===== src/rtl/trace_packer_pkg.sv =====
// Shared types and default widths for the trace packer and its output register.
package DTB_PKG;

  localparam int DEF_WORD_WIDTH  = 64;
  localparam int DEF_MAX_TRACES  = 32;
  localparam int DEF_DELAY_WIDTH = 16;
  localparam int DEF_DECIM_WIDTH = 8;

  // Configuration fields are sized for the largest supported parameter values.
  localparam int CFG_NTRACE_W = 8;
  localparam int CFG_COUNT_W  = 32;

  typedef enum logic [1:0] {
    ST_IDLE,
    ST_ARMED,
    ST_POST,
    ST_DONE
  } packer_state_t;

  typedef struct packed {
    logic                    mode;
    logic [CFG_NTRACE_W-1:0] ntrace;
    logic [CFG_COUNT_W-1:0]  delay;
    logic [CFG_COUNT_W-1:0]  decim;
  } packer_cfg_t;

  function automatic logic [CFG_NTRACE_W-1:0] clamp_ntrace(input logic [CFG_NTRACE_W-1:0] k,
                                                           input int kmax);
    if (int'(k) > kmax) return CFG_NTRACE_W'(kmax);
    return k;
  endfunction

endpackage


===== src/rtl/trace_out_reg.sv =====
// One-deep valid/permit output register; a word offered while it is full and not
// being drained is dropped and reported on drop.
module trace_out_reg #(
  parameter int W = 8
) (
  input  logic         clk,
  input  logic         rst,
  input  logic         load,
  input  logic [W-1:0] load_data,
  input  logic         perm,
  output logic         valid,
  output logic [W-1:0] data,
  output logic         drop
);

  assign drop = load & valid & ~perm;

  always_ff @(posedge clk) begin
    if (rst) begin
      valid <= 1'b0;
      data  <= '0;
    end else if (load && (!valid || perm)) begin
      valid <= 1'b1;
      data  <= load_data;
    end else if (valid && perm) begin
      valid <= 1'b0;
    end
  end

endmodule


===== src/rtl/trace_packer.sv =====
// Trace capture and packing unit: decimated samples of 2^k bits are packed LSB-first
// into words, the trigger word is tagged, and capture stops DELAY words later.
module trace_packer
  import DTB_PKG::*;
#(
  parameter int WORD_WIDTH  = DEF_WORD_WIDTH,
  parameter int MAX_TRACES  = DEF_MAX_TRACES,
  parameter int DELAY_WIDTH = DEF_DELAY_WIDTH,
  parameter int DECIM_WIDTH = DEF_DECIM_WIDTH
) (
  input  logic                            CLK_I,
  input  logic                            RST_I,
  input  logic                            ARM_I,
  input  logic                            MODE_I,
  input  logic [$clog2(MAX_TRACES):0]     NTRACE_I,
  input  logic [DELAY_WIDTH-1:0]          DELAY_I,
  input  logic [DECIM_WIDTH-1:0]          DECIM_I,
  input  logic                            SAMPLE_EN_I,
  input  logic                            TRIG_I,
  input  logic [MAX_TRACES-1:0]           TRACE_I,
  output logic [WORD_WIDTH-1:0]           DATA_O,
  output logic                            STORE_O,
  input  logic                            STORE_PERM_I,
  output logic                            TRG_EVENT_O,
  output logic [$clog2(WORD_WIDTH)-1:0]   EVENT_POS_O,
  output logic                            TRIG_O,
  output logic                            BUSY_O,
  output logic                            OVERFLOW_O
);

  localparam int KMAX = $clog2(MAX_TRACES);
  localparam int IW   = $clog2(WORD_WIDTH);
  localparam int PW   = WORD_WIDTH + IW + 1;

  packer_state_t state, state_nxt;
  packer_cfg_t   cfg;

  logic [IW-1:0]          idx, trig_pos, bit_pos, last_idx, pos_nxt;
  logic [DECIM_WIDTH-1:0] dec_cnt;
  logic [DELAY_WIDTH-1:0] post_cnt;
  logic [WORD_WIDTH-1:0]  word_buf, word_nxt, sample_mask;
  logic [IW:0]            sample_w;
  logic                   trig_pend, trig_in_word, trig_q, ovf_q;
  logic                   arm, capturing, accept, last, word_done, trig_hit, word_trig, final_word;
  logic                   out_valid, out_trg, drop;
  logic [PW-1:0]          out_payload;

  assign capturing = (state == ST_ARMED) || (state == ST_POST);
  assign arm       = ARM_I && ((state == ST_IDLE) || (state == ST_DONE));
  assign accept    = capturing && SAMPLE_EN_I && (CFG_COUNT_W'(dec_cnt) == cfg.decim);

  assign last_idx  = IW'((WORD_WIDTH >> cfg.ntrace) - 1);
  assign last      = (idx == last_idx);
  assign word_done = accept && last;
  assign trig_hit  = accept && (state == ST_ARMED) && (trig_pend || TRIG_I);
  assign word_trig = trig_in_word || trig_hit;

  // Merge the new sample into its slot; the mask wraps to all ones when w == WORD_WIDTH.
  assign bit_pos     = idx << cfg.ntrace;
  assign sample_w    = {{IW{1'b0}}, 1'b1} << cfg.ntrace;
  assign sample_mask = ~({WORD_WIDTH{1'b1}} << sample_w);
  assign word_nxt    = (word_buf & ~(sample_mask << bit_pos)) |
                       ((WORD_WIDTH'(TRACE_I) & sample_mask) << bit_pos);
  assign pos_nxt     = trig_hit ? bit_pos : trig_pos;

  assign final_word = !cfg.mode && word_done &&
                      (word_trig ? (cfg.delay == '0)
                                 : ((state == ST_POST) &&
                                    ((CFG_COUNT_W'(post_cnt) + CFG_COUNT_W'(1)) == cfg.delay)));

  always_comb begin
    state_nxt = state;
    case (state)
      ST_IDLE, ST_DONE: if (ARM_I) state_nxt = ST_ARMED;
      ST_ARMED: begin
        if (final_word)    state_nxt = ST_DONE;
        else if (trig_hit) state_nxt = ST_POST;
      end
      ST_POST: if (final_word) state_nxt = ST_DONE;
      default: state_nxt = ST_IDLE;
    endcase
  end

  always_ff @(posedge CLK_I) begin
    if (RST_I) begin
      state <= ST_IDLE;
    end else begin
      state <= state_nxt;
    end
  end

  always_ff @(posedge CLK_I) begin
    if (RST_I) begin
      cfg          <= '0;
      idx          <= '0;
      dec_cnt      <= '0;
      post_cnt     <= '0;
      word_buf     <= '0;
      trig_pend    <= 1'b0;
      trig_in_word <= 1'b0;
      trig_pos     <= '0;
      trig_q       <= 1'b0;
      ovf_q        <= 1'b0;
    end else if (arm) begin
      cfg.mode     <= MODE_I;
      cfg.ntrace   <= clamp_ntrace(CFG_NTRACE_W'(NTRACE_I), KMAX);
      cfg.delay    <= CFG_COUNT_W'(DELAY_I);
      cfg.decim    <= CFG_COUNT_W'(DECIM_I);
      idx          <= '0;
      dec_cnt      <= '0;
      post_cnt     <= '0;
      trig_pend    <= 1'b0;
      trig_in_word <= 1'b0;
      trig_pos     <= '0;
      trig_q       <= 1'b0;
      ovf_q        <= 1'b0;
    end else begin
      if (capturing && SAMPLE_EN_I) dec_cnt <= accept ? '0 : dec_cnt + 1'b1;
      if (accept) begin
        word_buf <= word_nxt;
        idx      <= last ? '0 : idx + 1'b1;
      end
      trig_pend <= (state == ST_ARMED) && (trig_pend || TRIG_I) && !accept;
      if (word_done) begin
        trig_in_word <= 1'b0;
      end else if (trig_hit) begin
        trig_in_word <= 1'b1;
        trig_pos     <= bit_pos;
      end
      // Dropped words still advance the post-trigger count.
      if (word_done && word_trig)               post_cnt <= '0;
      else if (word_done && state == ST_POST)   post_cnt <= post_cnt + 1'b1;
      if ((out_valid && STORE_PERM_I && out_trg) || (drop && word_trig)) trig_q <= 1'b1;
      if (drop) ovf_q <= 1'b1;
    end
  end

  trace_out_reg #(.W(PW)) u_out_reg (
    .clk      (CLK_I),
    .rst      (RST_I),
    .load     (word_done),
    .load_data({word_trig, pos_nxt, word_nxt}),
    .perm     (STORE_PERM_I),
    .valid    (out_valid),
    .data     (out_payload),
    .drop     (drop)
  );

  assign out_trg     = out_payload[PW-1];
  assign DATA_O      = out_payload[WORD_WIDTH-1:0];
  assign EVENT_POS_O = out_payload[WORD_WIDTH +: IW];
  assign STORE_O     = out_valid;
  assign TRG_EVENT_O = out_valid && out_trg;
  assign TRIG_O      = trig_q;
  assign BUSY_O      = capturing;
  assign OVERFLOW_O  = ovf_q;

endmodule


===== config.mk =====
export PLATFORM = ihp-sg13g2
export DESIGN_NAME = trace_packer
export DESIGN_NICKNAME = d
export VERILOG_FILES = /design/src/rtl/trace_packer_pkg.sv /design/src/rtl/trace_out_reg.sv /design/src/rtl/trace_packer.sv
export SDC_FILE = /design/constraint.sdc
export NUM_CORES = 1
export LEC_CHECK = 0
export BUFFER_PORTS_ARGS = -buffer_cell sg13g2_buf_4
export CORE_MARGIN = 20
export CORE_UTILIZATION = 64
export DETAILED_ROUTE_END_ITERATION = 8
export MAX_ROUTING_LAYER = Metal4
export PLACE_DENSITY = 0.95
export SYNTH_ARGS = -nofsm -noshare
export SYNTH_HDL_FRONTEND = slang
export SYNTH_SLANG_ARGS = --single-unit

===== constraint.sdc =====
create_clock -name CLK_I -period 4.65 [get_ports CLK_I]
set_input_delay 0.2325 -clock CLK_I [delete_from_list [all_inputs] [get_ports CLK_I]]
set_output_delay 0.2325 -clock CLK_I [all_outputs]
set_load 0.02 [all_outputs]

; ---- Word-level counts from Yosys, hierarchy flattened
; Index checks and enable logic that the tools add are counted.
[op_classes]
addsub = 5
order_cmp = 1
eq_ne = 9
n_shift = 6
n_mux = 16
bitwise = 9
n_reduce_logical = 36
[ops]
columns = operator, n
row1 = inverter 64 bit, 2
row2 = left shift 64 x 6 -> 64 bit, 2
row3 = bitwise AND 32 x 64 -> 64 bit, 1
row4 = bitwise AND 64 bit, 1
row5 = OR 64 bit, 1
row6 = "left shift 64 x 7 -> 64 bit, first input constant", 1
row7 = logical NOT 32 bit, 1
row8 = two-way mux 8 bit, 3
row9 = logical AND 1 bit, 18
row10 = "adder 16 x 1 -> 17 bit, second input constant", 1
row11 = == test 17 x 16 -> 1 bit, 1
row12 = "adder 16 x 1 -> 16 bit, second input constant", 1
row13 = two-way mux 6 bit, 2
row14 = "adder 8 x 1 -> 8 bit, second input constant", 1
row15 = == test 8 bit, 1
row16 = two-way mux 2 bit, 4
row17 = "left shift 1 x 8 -> 7 bit, first input constant", 1
row18 = left shift 6 x 8 -> 6 bit, 1
row19 = "right shift 7 x 8 -> 6 bit, first input constant", 1
row20 = "adder 6 x 1 -> 6 bit, second input constant", 1
row21 = == test 6 bit, 1
row22 = "greater-than comparator 6 x 3 -> 1 bit, second input constant", 1
row23 = logical OR 1 bit, 6
row24 = two-way mux 1 bit, 6
row25 = 15 further kinds, 23
[word_totals]
reg_bits = 211
input_bits = 69
output_inout_bits = 75
wordCells = 98

; ---- Depth between registers and ports, before layout
; Gate-level depths: netlist of run 1.
[depth]
depth_word = 11
mapped_depth = 15
mapped_depth_nobuf = 8

; ---- By module
; Synthesis of run 1 repeated with hierarchy kept, for this count alone.
[hier_totals]
hier_cells = 1535
area_unflattened_um2 = 23302.6
[modules_own_cells]
columns = module, n_inst, cells_each, area_per_inst_um2, seq_area_each_um2
row1 = trace_packer, 1, 1220, 16631.1, 6564.5
row2 = trace_out_reg, 1, 315, 6671.5, 3527.2

; ---- Least setup slack after synthesis of run 1
; No wires, ideal clock.
[synth_timing]
path_type = flip-flop to flip-flop
startpoint = reg state[1]
endpoint = reg u_out_reg.data[69]
setup_ns = 0.127
arrival_time_ns = 1.622
t_required_ns = 4.523
slack_ns = 2.901
path_stages_with_launch = 14
path_buffers = 5
period_less_slack_ns = 1.749
cell_sequence = dfrbpq_1 > xor2_1 > nand2_2 > or3_1 > buf_4 > nor2_2 > and3_1 > buf_8 > and2_1 > buf_8 > buf_16 > buf_16 > nand2_2 > a21oi_2
[synth_between]
elab_chain_len = 7
word_cells_on_any_way = 10
classes_between = 2 x eq/ne / 1 x mux / 7 x reduce/logical
[synth_lines]
columns = element, line
row1 = start: declaration, trace_packer.sv:35  ; packer_state_t state, state_nxt;
row2 = start signal: assignment, trace_packer.sv:88  ; state <= state_nxt;
row3 = == test 2 x 1 -> 1 bit or == test 2 bit (tied branches), trace_packer.sv:48  ; assign capturing = (state == ST_ARMED) || (state == ST_POST);
row4 = logical OR 1 bit *, trace_packer.sv:48
row5 = named net BUSY_O, trace_packer.sv:27  ; output logic BUSY_O,
row6 = logical AND 1 bit * (2 in series), trace_packer.sv:50  ; assign accept = capturing && SAMPLE_EN_I && (CFG_COUNT_W'(dec_cnt) == cfg.decim);
row7 = logical AND 1 bit (2 in series), trace_packer.sv:55  ; assign trig_hit = accept && (state == ST_ARMED) && (trig_pend || TRIG_I);
row8 = two-way mux 6 bit, -
row9 = end signal: assignment, trace_out_reg.sv:24  ; data <= load_data;
row10 = end: declaration, trace_out_reg.sv:12  ; output logic [W-1:0] data,
; The timed path passes the listed nets; every way through them passes the cells marked *.
; A chain may end at the register's enable or synchronous reset.

; ---- Worst setup path after layout of run 1
[layout_timing]
startpoint = reg cfg[64] (netlist name)
endpoint = reg u_out_reg.data[47]
[layout_between]
elab_chain_len = 7
word_cells_on_any_way = 15
classes_between = 1 x add/sub / 1 x eq/ne / 6 x shift / 5 x bitwise / 2 x reduce/logical
[layout_lines]
columns = element, line
row1 = start: declaration, trace_packer.sv:36  ; packer_cfg_t cfg;
row2 = left shift 1 x 8 -> 7 bit, trace_packer.sv:60  ; assign sample_w = {{IW{1'b0}}, 1'b1} << cfg.ntrace;
row3 = left shift 64 x 7 -> 64 bit, trace_packer.sv:61  ; assign sample_mask = ~({WORD_WIDTH{1'b1}} << sample_w);
row4 = inverter 64 bit, trace_packer.sv:61
row5 = left shift 64 x 6 -> 64 bit, trace_packer.sv:62  ; assign word_nxt = (word_buf & ~(sample_mask << bit_pos)) |
row6 = inverter 64 bit, trace_packer.sv:62
row7 = bitwise AND 64 bit, trace_packer.sv:62
row8 = OR 64 bit, trace_packer.sv:62
; Parallel ways exist; a longest one is shown, timed or not.

==> results of run 1 <==
stage by stage:
stage | cells | power (µW)
after floorplan | 1748 | 2650
after global placement | 1811 | 2720
after detailed placement | 1811 | 2740
after CTS | 1845 | 4180
after global routing | 1845 | 4280
final | 1845 | 4190
registers in the layout, indices dropped and copies added, names as in the netlist:
signal and count:
u_out_reg.data 71, word_buf 64, cfg 28, post_cnt 16
dec_cnt 8, idx 6, trig_pos 6, state 2
OVERFLOW_O 1, TRIG_O 1, trig_in_word 1, trig_pend 1
u_out_reg.valid 1
worst max path at each step:
| stage | endpoint | slack (ns) | depth (start not counted) |
|---|---|---|---|
| 2_1_floorplan | u_out_reg.data[69] | 2.90 | 13 |
| 3_3_place_gp | u_out_reg.data[47] | 2.32 | 11 |
| 3_5_place_dp | u_out_reg.data[66] | 2.20 | 11 |
| 4_1_cts | u_out_reg.data[66] | 2.18 | 11 |
| 5_1_grt | u_out_reg.data[47] | 2.00 | 11 |
| 6_report | u_out_reg.data[47] | 2.16 | 11 |
placed cells by master, fill, tap and decap left out, types with 28 or more instances in the layout:
cell type | Yosys | final
o21ai_1 | 132 | 132
buf_4 | 13 | 143
inv_1 | 29 | 29
a21oi_1 | 158 | 158
tiehi | 1 | 206
and2_1 | 50 | 50
dfrbpq_1 | 206 | 206
nor2_1 | 175 | 175
buf_1 | 143 | 125
nor3_1 | 76 | 76
nand3_1 | 36 | 36
nand2_1 | 199 | 199
xnor2_1 | 36 | 36
a22oi_1 | 33 | 33
nand2b_1 | 29 | 29
buf_16 | 2 | 28
power groups by stage:
stage                     Clock (µW)  Combinational [µW]  Sequential (µW)
after global placement             0                 245             2480
after floorplan                    0                 171             2470
after detailed placement           0                 254             2480
final                           1460                 268             2460
after global routing            1520                 291             2460
after CTS                       1460                 257             2460
metal layers:
layer   part of all wire (%)  up-vias
Metal1                     -     5694
Metal2                    48     5281
Metal3                    41      860
Metal4                    11        0
Metal5                     0        -
final cells by class:
type | instances | area share [%]
inverters | 29 | 0.598
clock buffers | 33 | 5.26
tie cells | 206 | 5.67
clock inverters | 1 | 0.0275
flip-flops and latches | 206 | 38.3
multi-input cells | 1102 | 38.9
repair buffers | 268 | 11.3
cells by family after synthesis:
group / count (synthesis) / share of synthesized area [%]
simple gates: 661 / 24.5
other cells: 1 / 0.0323
buf+inv: 234 / 9.31
compound gates: 373 / 16.4
mux: 20 / 1.71
flops: 206 / 45.0
xor+xnor: 48 / 3.10
==> results.cfg, run 1 <==
[sta]
hold_violation_total_from_the_final_report = 0
fin_tns_setup_ns = 0
slew_headroom_pct = 76.4
skew_ns = 0.0104
worst_max_slew_pin_slew_ns = 0.591
final_critical_path_setup_slack_ns = 2.16
fmax_ghz = 0.401
rsz0062_at_grt = false
drv_slew = 0
drv_fanout = 0
layout_worst_path_cycle_share_pct = 53.6
hold_ws_ns = 0.0945
final.min_clock_period_ns = 2.49
finalSetupViolations = 0

[pwr]
switching_share_pct = 16.8
power.share.clock_pct = 34.9
combinationalPowerShare_pct = 6.4
vdd_ir_drop_max_v = 0.00417
intPower_uw = 3490
share_seq_of_total_power_pct = 58.8
net-switching-power_uw = 703
p_per_area_nw_per_um2 = 159
leakage_power_summed_over_all_cells_uw = 0.653

[worst_setup_path]
critical_path.slowest_cell = nor2_1
crit_required_ns = 4.83
critical_path.max_stage_delay_ns = 0.41
critical_path.max_fanout = 8
ff2ff_setup_slack_ns = 2.16
regToRegEndpoint = u_out_reg.data[47]
regToRegStartpoint = cfg[64]
cp.buffers_inverters = 5
critical_path.endpoint_type = flop
crit_path_leading_delay_family = buffers and inverters
startpoint_type = flop
crit_path_start = cfg[64]
critical_path.cell_chain = buf_1, buf_1, inv_1, mux2_1, a22oi_1, buf_1, nor2_1, buf_1, a22oi_1, a221oi_1, nor3_1
timing.setup.critical_path_class = flop to flop
timing.critical_path.arrival_ns = 2.67
path_common_cell = buf_1
timing.reg2reg.worst_path_depth = 11

[route]
drt_drc_violations_left = 0
drt-total-wl_um = 51700
metal3_wirelength_um = 21300
drt.antenna.violating_nets = 0
routed-wl-metal4_um = 5620
drt_iter0_markers = 1223
drt-wirelength-per-cell_um = 28.0
dr_total_vias = 11800
drt_pass1_iterations = 5
post_drt_via_cell_ratio = 6.41
metal2_length_um = 24800

[global_route]
maximum_number_of_pins_on_one_net_before_global_route_repair = 9
global_route_wire_length_before_repair_um = 79800
initial_antenna_violation_count = 0
grt_use_metal3_pct = 19.0
gr-usage-all-layers_pct = 18.1
first_global_vias = 11500
globalRoutemetal4Util_pct = 1.54
top_usage_layer = Metal2
metal2_track_demand_over_resource_in_global_routing_pct = 33.7
grt.overflow.total = 0

[clocking]
post-cts-setup-buffer-count = 0
cts_sinks = 206
ctsHoldBuffers = 0
numCtsBuffers = 31
cts-htree-levels = 2
clkTransAtPathRegs_ns = 0.03
cts.root.buffer_cell = buf_8
quantity_of_gates_resized_following_cts = 0
clk-insertion-delay-late_ns = 0.31
clockBufferDepth = 3
tritoncts = done

[die]
initial_utilization_pct = 66.3
design.portCount = 144
design.die.area_um2 = 51700
fp.dieW_um = 227
std_cell_rows = 48
chipHeight_um = 227
n_tap_cell = 0
core_area_um2 = 33900

[placed_design]
pre_cts_ws_ns = 2.20
gpl.final_weighted_congestion = 0.666
postPlaceCellArea_um2 = 25000
numPortBuffers = 143
detailed_place_hpwl_um = 40500

[synthesis]
share_of_yosys_cell_area_claimed_by_the_top_area_cell_type_pct = 45.0
yosys_register_bits = 206
seq_area_frac_synth_pct = 45.0
synth_ff_type = dfrbpq_1
synthCells = 1543
synth_largest_area_cell = dfrbpq_1
top_cell_types_by_occurrence_after_synthesis = 206 x dfrbpq_1, 199 x nand2_1, 175 x nor2_1
post_synth_main_area_contributors = dfrbpq_1 45%, nand2_1 6.4%, a21oi_1 6.4%, nor2_1 5.7%, o21ai_1 5.3%
synth-warning-count = 1
post-synth-top-count-cell = dfrbpq_1
synthDistinctLibCells = 37
synth_area_um2 = 22400
syn_area_per_cell_um2 = 14.5

[finish]
final_layout_size_suffix_gt1_share_pct = 11.4
final_nets = 1913
fillerInstances = 1364
multiInputGateArea_um2 = 10300
fin_area_um2 = 26400
diodes = 0
syn_to_final_growth_pct = 17.5
layout.area.seq_um2 = 10100
finish.utilization_pct = 77.9

[run]
drv_cap = 0

[min_path]
min_path_type = input pin to flop
hold_path_depth = 2
min_from = RST_I
hold-path-endpoint = word_buf[60]

[status]
run_status = finished, final reports clean
No activity file was read; power rests on OpenSTA's default activity.
==> inputs of run 2 (changes only) <==
--- a/config.mk
+++ b/config.mk
@@ -7,10 +7,10 @@
 export LEC_CHECK = 0
 export BUFFER_PORTS_ARGS = -buffer_cell sg13g2_buf_4
 export CORE_MARGIN = 20
-export CORE_UTILIZATION = 64
+export CORE_UTILIZATION = 60
 export DETAILED_ROUTE_END_ITERATION = 8
 export MAX_ROUTING_LAYER = Metal4
-export PLACE_DENSITY = 0.95
+export PLACE_DENSITY = 0.9
 export SYNTH_ARGS = -nofsm -noshare
 export SYNTH_HDL_FRONTEND = slang
 export SYNTH_SLANG_ARGS = --single-unit
==> constraint.sdc (replaced) <==
create_clock -name CLK_I -period 2.6 [get_ports CLK_I]
set_input_delay 0.13 -clock CLK_I [delete_from_list [all_inputs] [get_ports CLK_I]]
set_output_delay 0.13 -clock CLK_I [all_outputs]
set_load 0.02 [all_outputs]
==> run 2 against run 1 <==
- sequential power rose by 79%
- non-clock buffer count rose by 37
- cell count rose by 2.0%
- sequential share of layout area fell by 0.67 points
- wire length rose by 0.32%
- maximum frequency rose by 2.8%
- core utilization fell by 4.2 points
- final area rose by 1.8%
- register-to-register slack got worse by 2.0 ns
- clock skew rose by 0.00053 ns
- combinational power rose by 87%
- highest routed layer unchanged
==> results.cfg, run 2 (synthesis gave the netlist of run 1 again) <==
[status]
run_status = finished, final reports clean

[pwr]
p_per_area_nw_per_um2 = 281
leakage_power_summed_over_all_cells_uw = 0.780
vdd_ir_drop_max_v = 0.00979

[die]
initial_utilization_pct = 61.5
design.die.area_um2 = 54500
n_tap_cell = 0
core_area_um2 = 36500
fp.dieW_um = 233
std_cell_rows = 50
chipHeight_um = 233
design.portCount = 144

[route]
metal2_length_um = 25500
drt_pass1_iterations = 5
routed-wl-metal4_um = 4970
drt-total-wl_um = 51900
drt_drc_violations_left = 0
drt-wirelength-per-cell_um = 27.6
drt_iter0_markers = 975
post_drt_via_cell_ratio = 6.31
drt.antenna.violating_nets = 0
dr_total_vias = 11900
metal3_wirelength_um = 21400

[finish]
syn_to_final_growth_pct = 19.6
fillerInstances = 1605
final_layout_size_suffix_gt1_share_pct = 11.4
diodes = 0
largest_registers = u_out_reg.data (71), word_buf (64), cfg (28)
final_cell_mix = 206 x dfrbpq_1, 206 x tiehi, 199 x nand2_1
finish.utilization_pct = 73.6
largest_reg_flops = 71
largest-register = u_out_reg.data
final_nets = 1950
fin_area_um2 = 26800

[worst_setup_path]
timing.critical_path.arrival_ns = 2.60
critical_path.max_fanout = 8
timing.setup.critical_path_class = flop to flop
startpoint_type = flop
critical_path.endpoint_type = flop
crit_required_ns = 2.78

[sta]
skew_ns = 0.0109
finalSetupViolations = 0
layout_worst_path_cycle_share_pct = 93.2
worst_max_slew_pin_slew_ns = 0.586
drv_fanout = 0
drv_slew = 0
hold_violation_total_from_the_final_report = 0
slew_headroom_pct = 76.6
final.min_clock_period_ns = 2.42
fmax_ghz = 0.413
fin_tns_setup_ns = 0
hold_ws_ns = 0.0162
rsz0062_at_grt = false

[placed_design]
numPortBuffers = 143
postPlaceCellArea_um2 = 25100
detailed_place_hpwl_um = 41000
gpl.final_weighted_congestion = 0.706

[clocking]
clkTransAtPathRegs_ns = 0.03
cts_sinks = 206
clockBufferDepth = 3
cts-htree-levels = 2
post-cts-setup-buffer-count = 0
clk-insertion-delay-late_ns = 0.31
cts.root.buffer_cell = buf_8
tritoncts = done
numCtsBuffers = 31

[global_route]
global_route_wire_length_before_repair_um = 79900
maximum_number_of_pins_on_one_net_before_global_route_repair = 9
grt.overflow.total = 0
gr-usage-all-layers_pct = 17.1
first_global_vias = 11500
initial_antenna_violation_count = 0

[min_path]
min_path_type = input pin to flop

[run]
drv_cap = 0
## run 2: changes by cell type in the layout (fill, tap and decap cells not counted)
cell	before	now
dlygate4sd3_1	0	20
buf_8	5	6
buf_1	125	139
buf_2	0	2
## run 2: area by class of cell
cell class                      instances  area (µm²)  area share (%)
Clock inverter                          1        7.26          0.0270
Tie cell                              206        1500            5.57
Clock buffer                           33        1390            5.17
Sequential cell                       206       10100            37.6
Timing Repair Buffer                  305        3450            12.9
Inverter                               29         158           0.588
Multi-Input combinational cell       1102       10300            38.2
## run 2: metrics by stage
step	power [µW]	setup WS [ns]	cells
6_report	7540	0.176	1882
5_1_grt	7690	0.0247	1882
4_1_cts	7520	0.273	1882
3_5_place_dp	4900	0.303	1828
3_3_place_gp	4880	0.396	1828
2_1_floorplan	4730	0.851	1748
## run 2: critical path, stage by stage, from the launching register on
cell      delay (ns)
dfrbpq_1        0.26
buf_1           0.20
buf_1           0.16
inv_1           0.12
mux2_1          0.16
a22oi_1         0.17
buf_1           0.19
buf_1           0.17
nor2b_1         0.21
buf_1           0.24
a21oi_1         0.14
nor3_1          0.19
nor2_1          0.08
## run 2: timing repair
action / 4_1_cts / 5_1_grt
endpoints found under the hold margin: 20 / 0
hold buffers: 20 / 0
resized for setup: 0 / 0
## run 2: power by group
group	internal (µW)	switching [µW]
logic	187	314
registers	4370	31.6
clock network	1700	941
## run 2: path summary, 6_finish.rpt
kind	endpoint	cells after the start	from	slack (ns)
worst max register to register	u_out_reg.data[30]	12	cfg[64]	0.18
worst max-delay path	u_out_reg.data[30]	12	cfg[64]	0.18
worst min-delay path	cfg[3]	3	DECIM_I[3]	0.02
worst min register to register	u_out_reg.data[44]	2	u_out_reg.data[44]	0.30
## run 2: metal layers
layer	vias to the layer above	part of all wire, %	track usage, %
Metal1	5765	-	-
Metal2	5375	49	32.2
Metal3	734	41	17.8
Metal4	0	9.6	1.19
Metal5	-	0	-
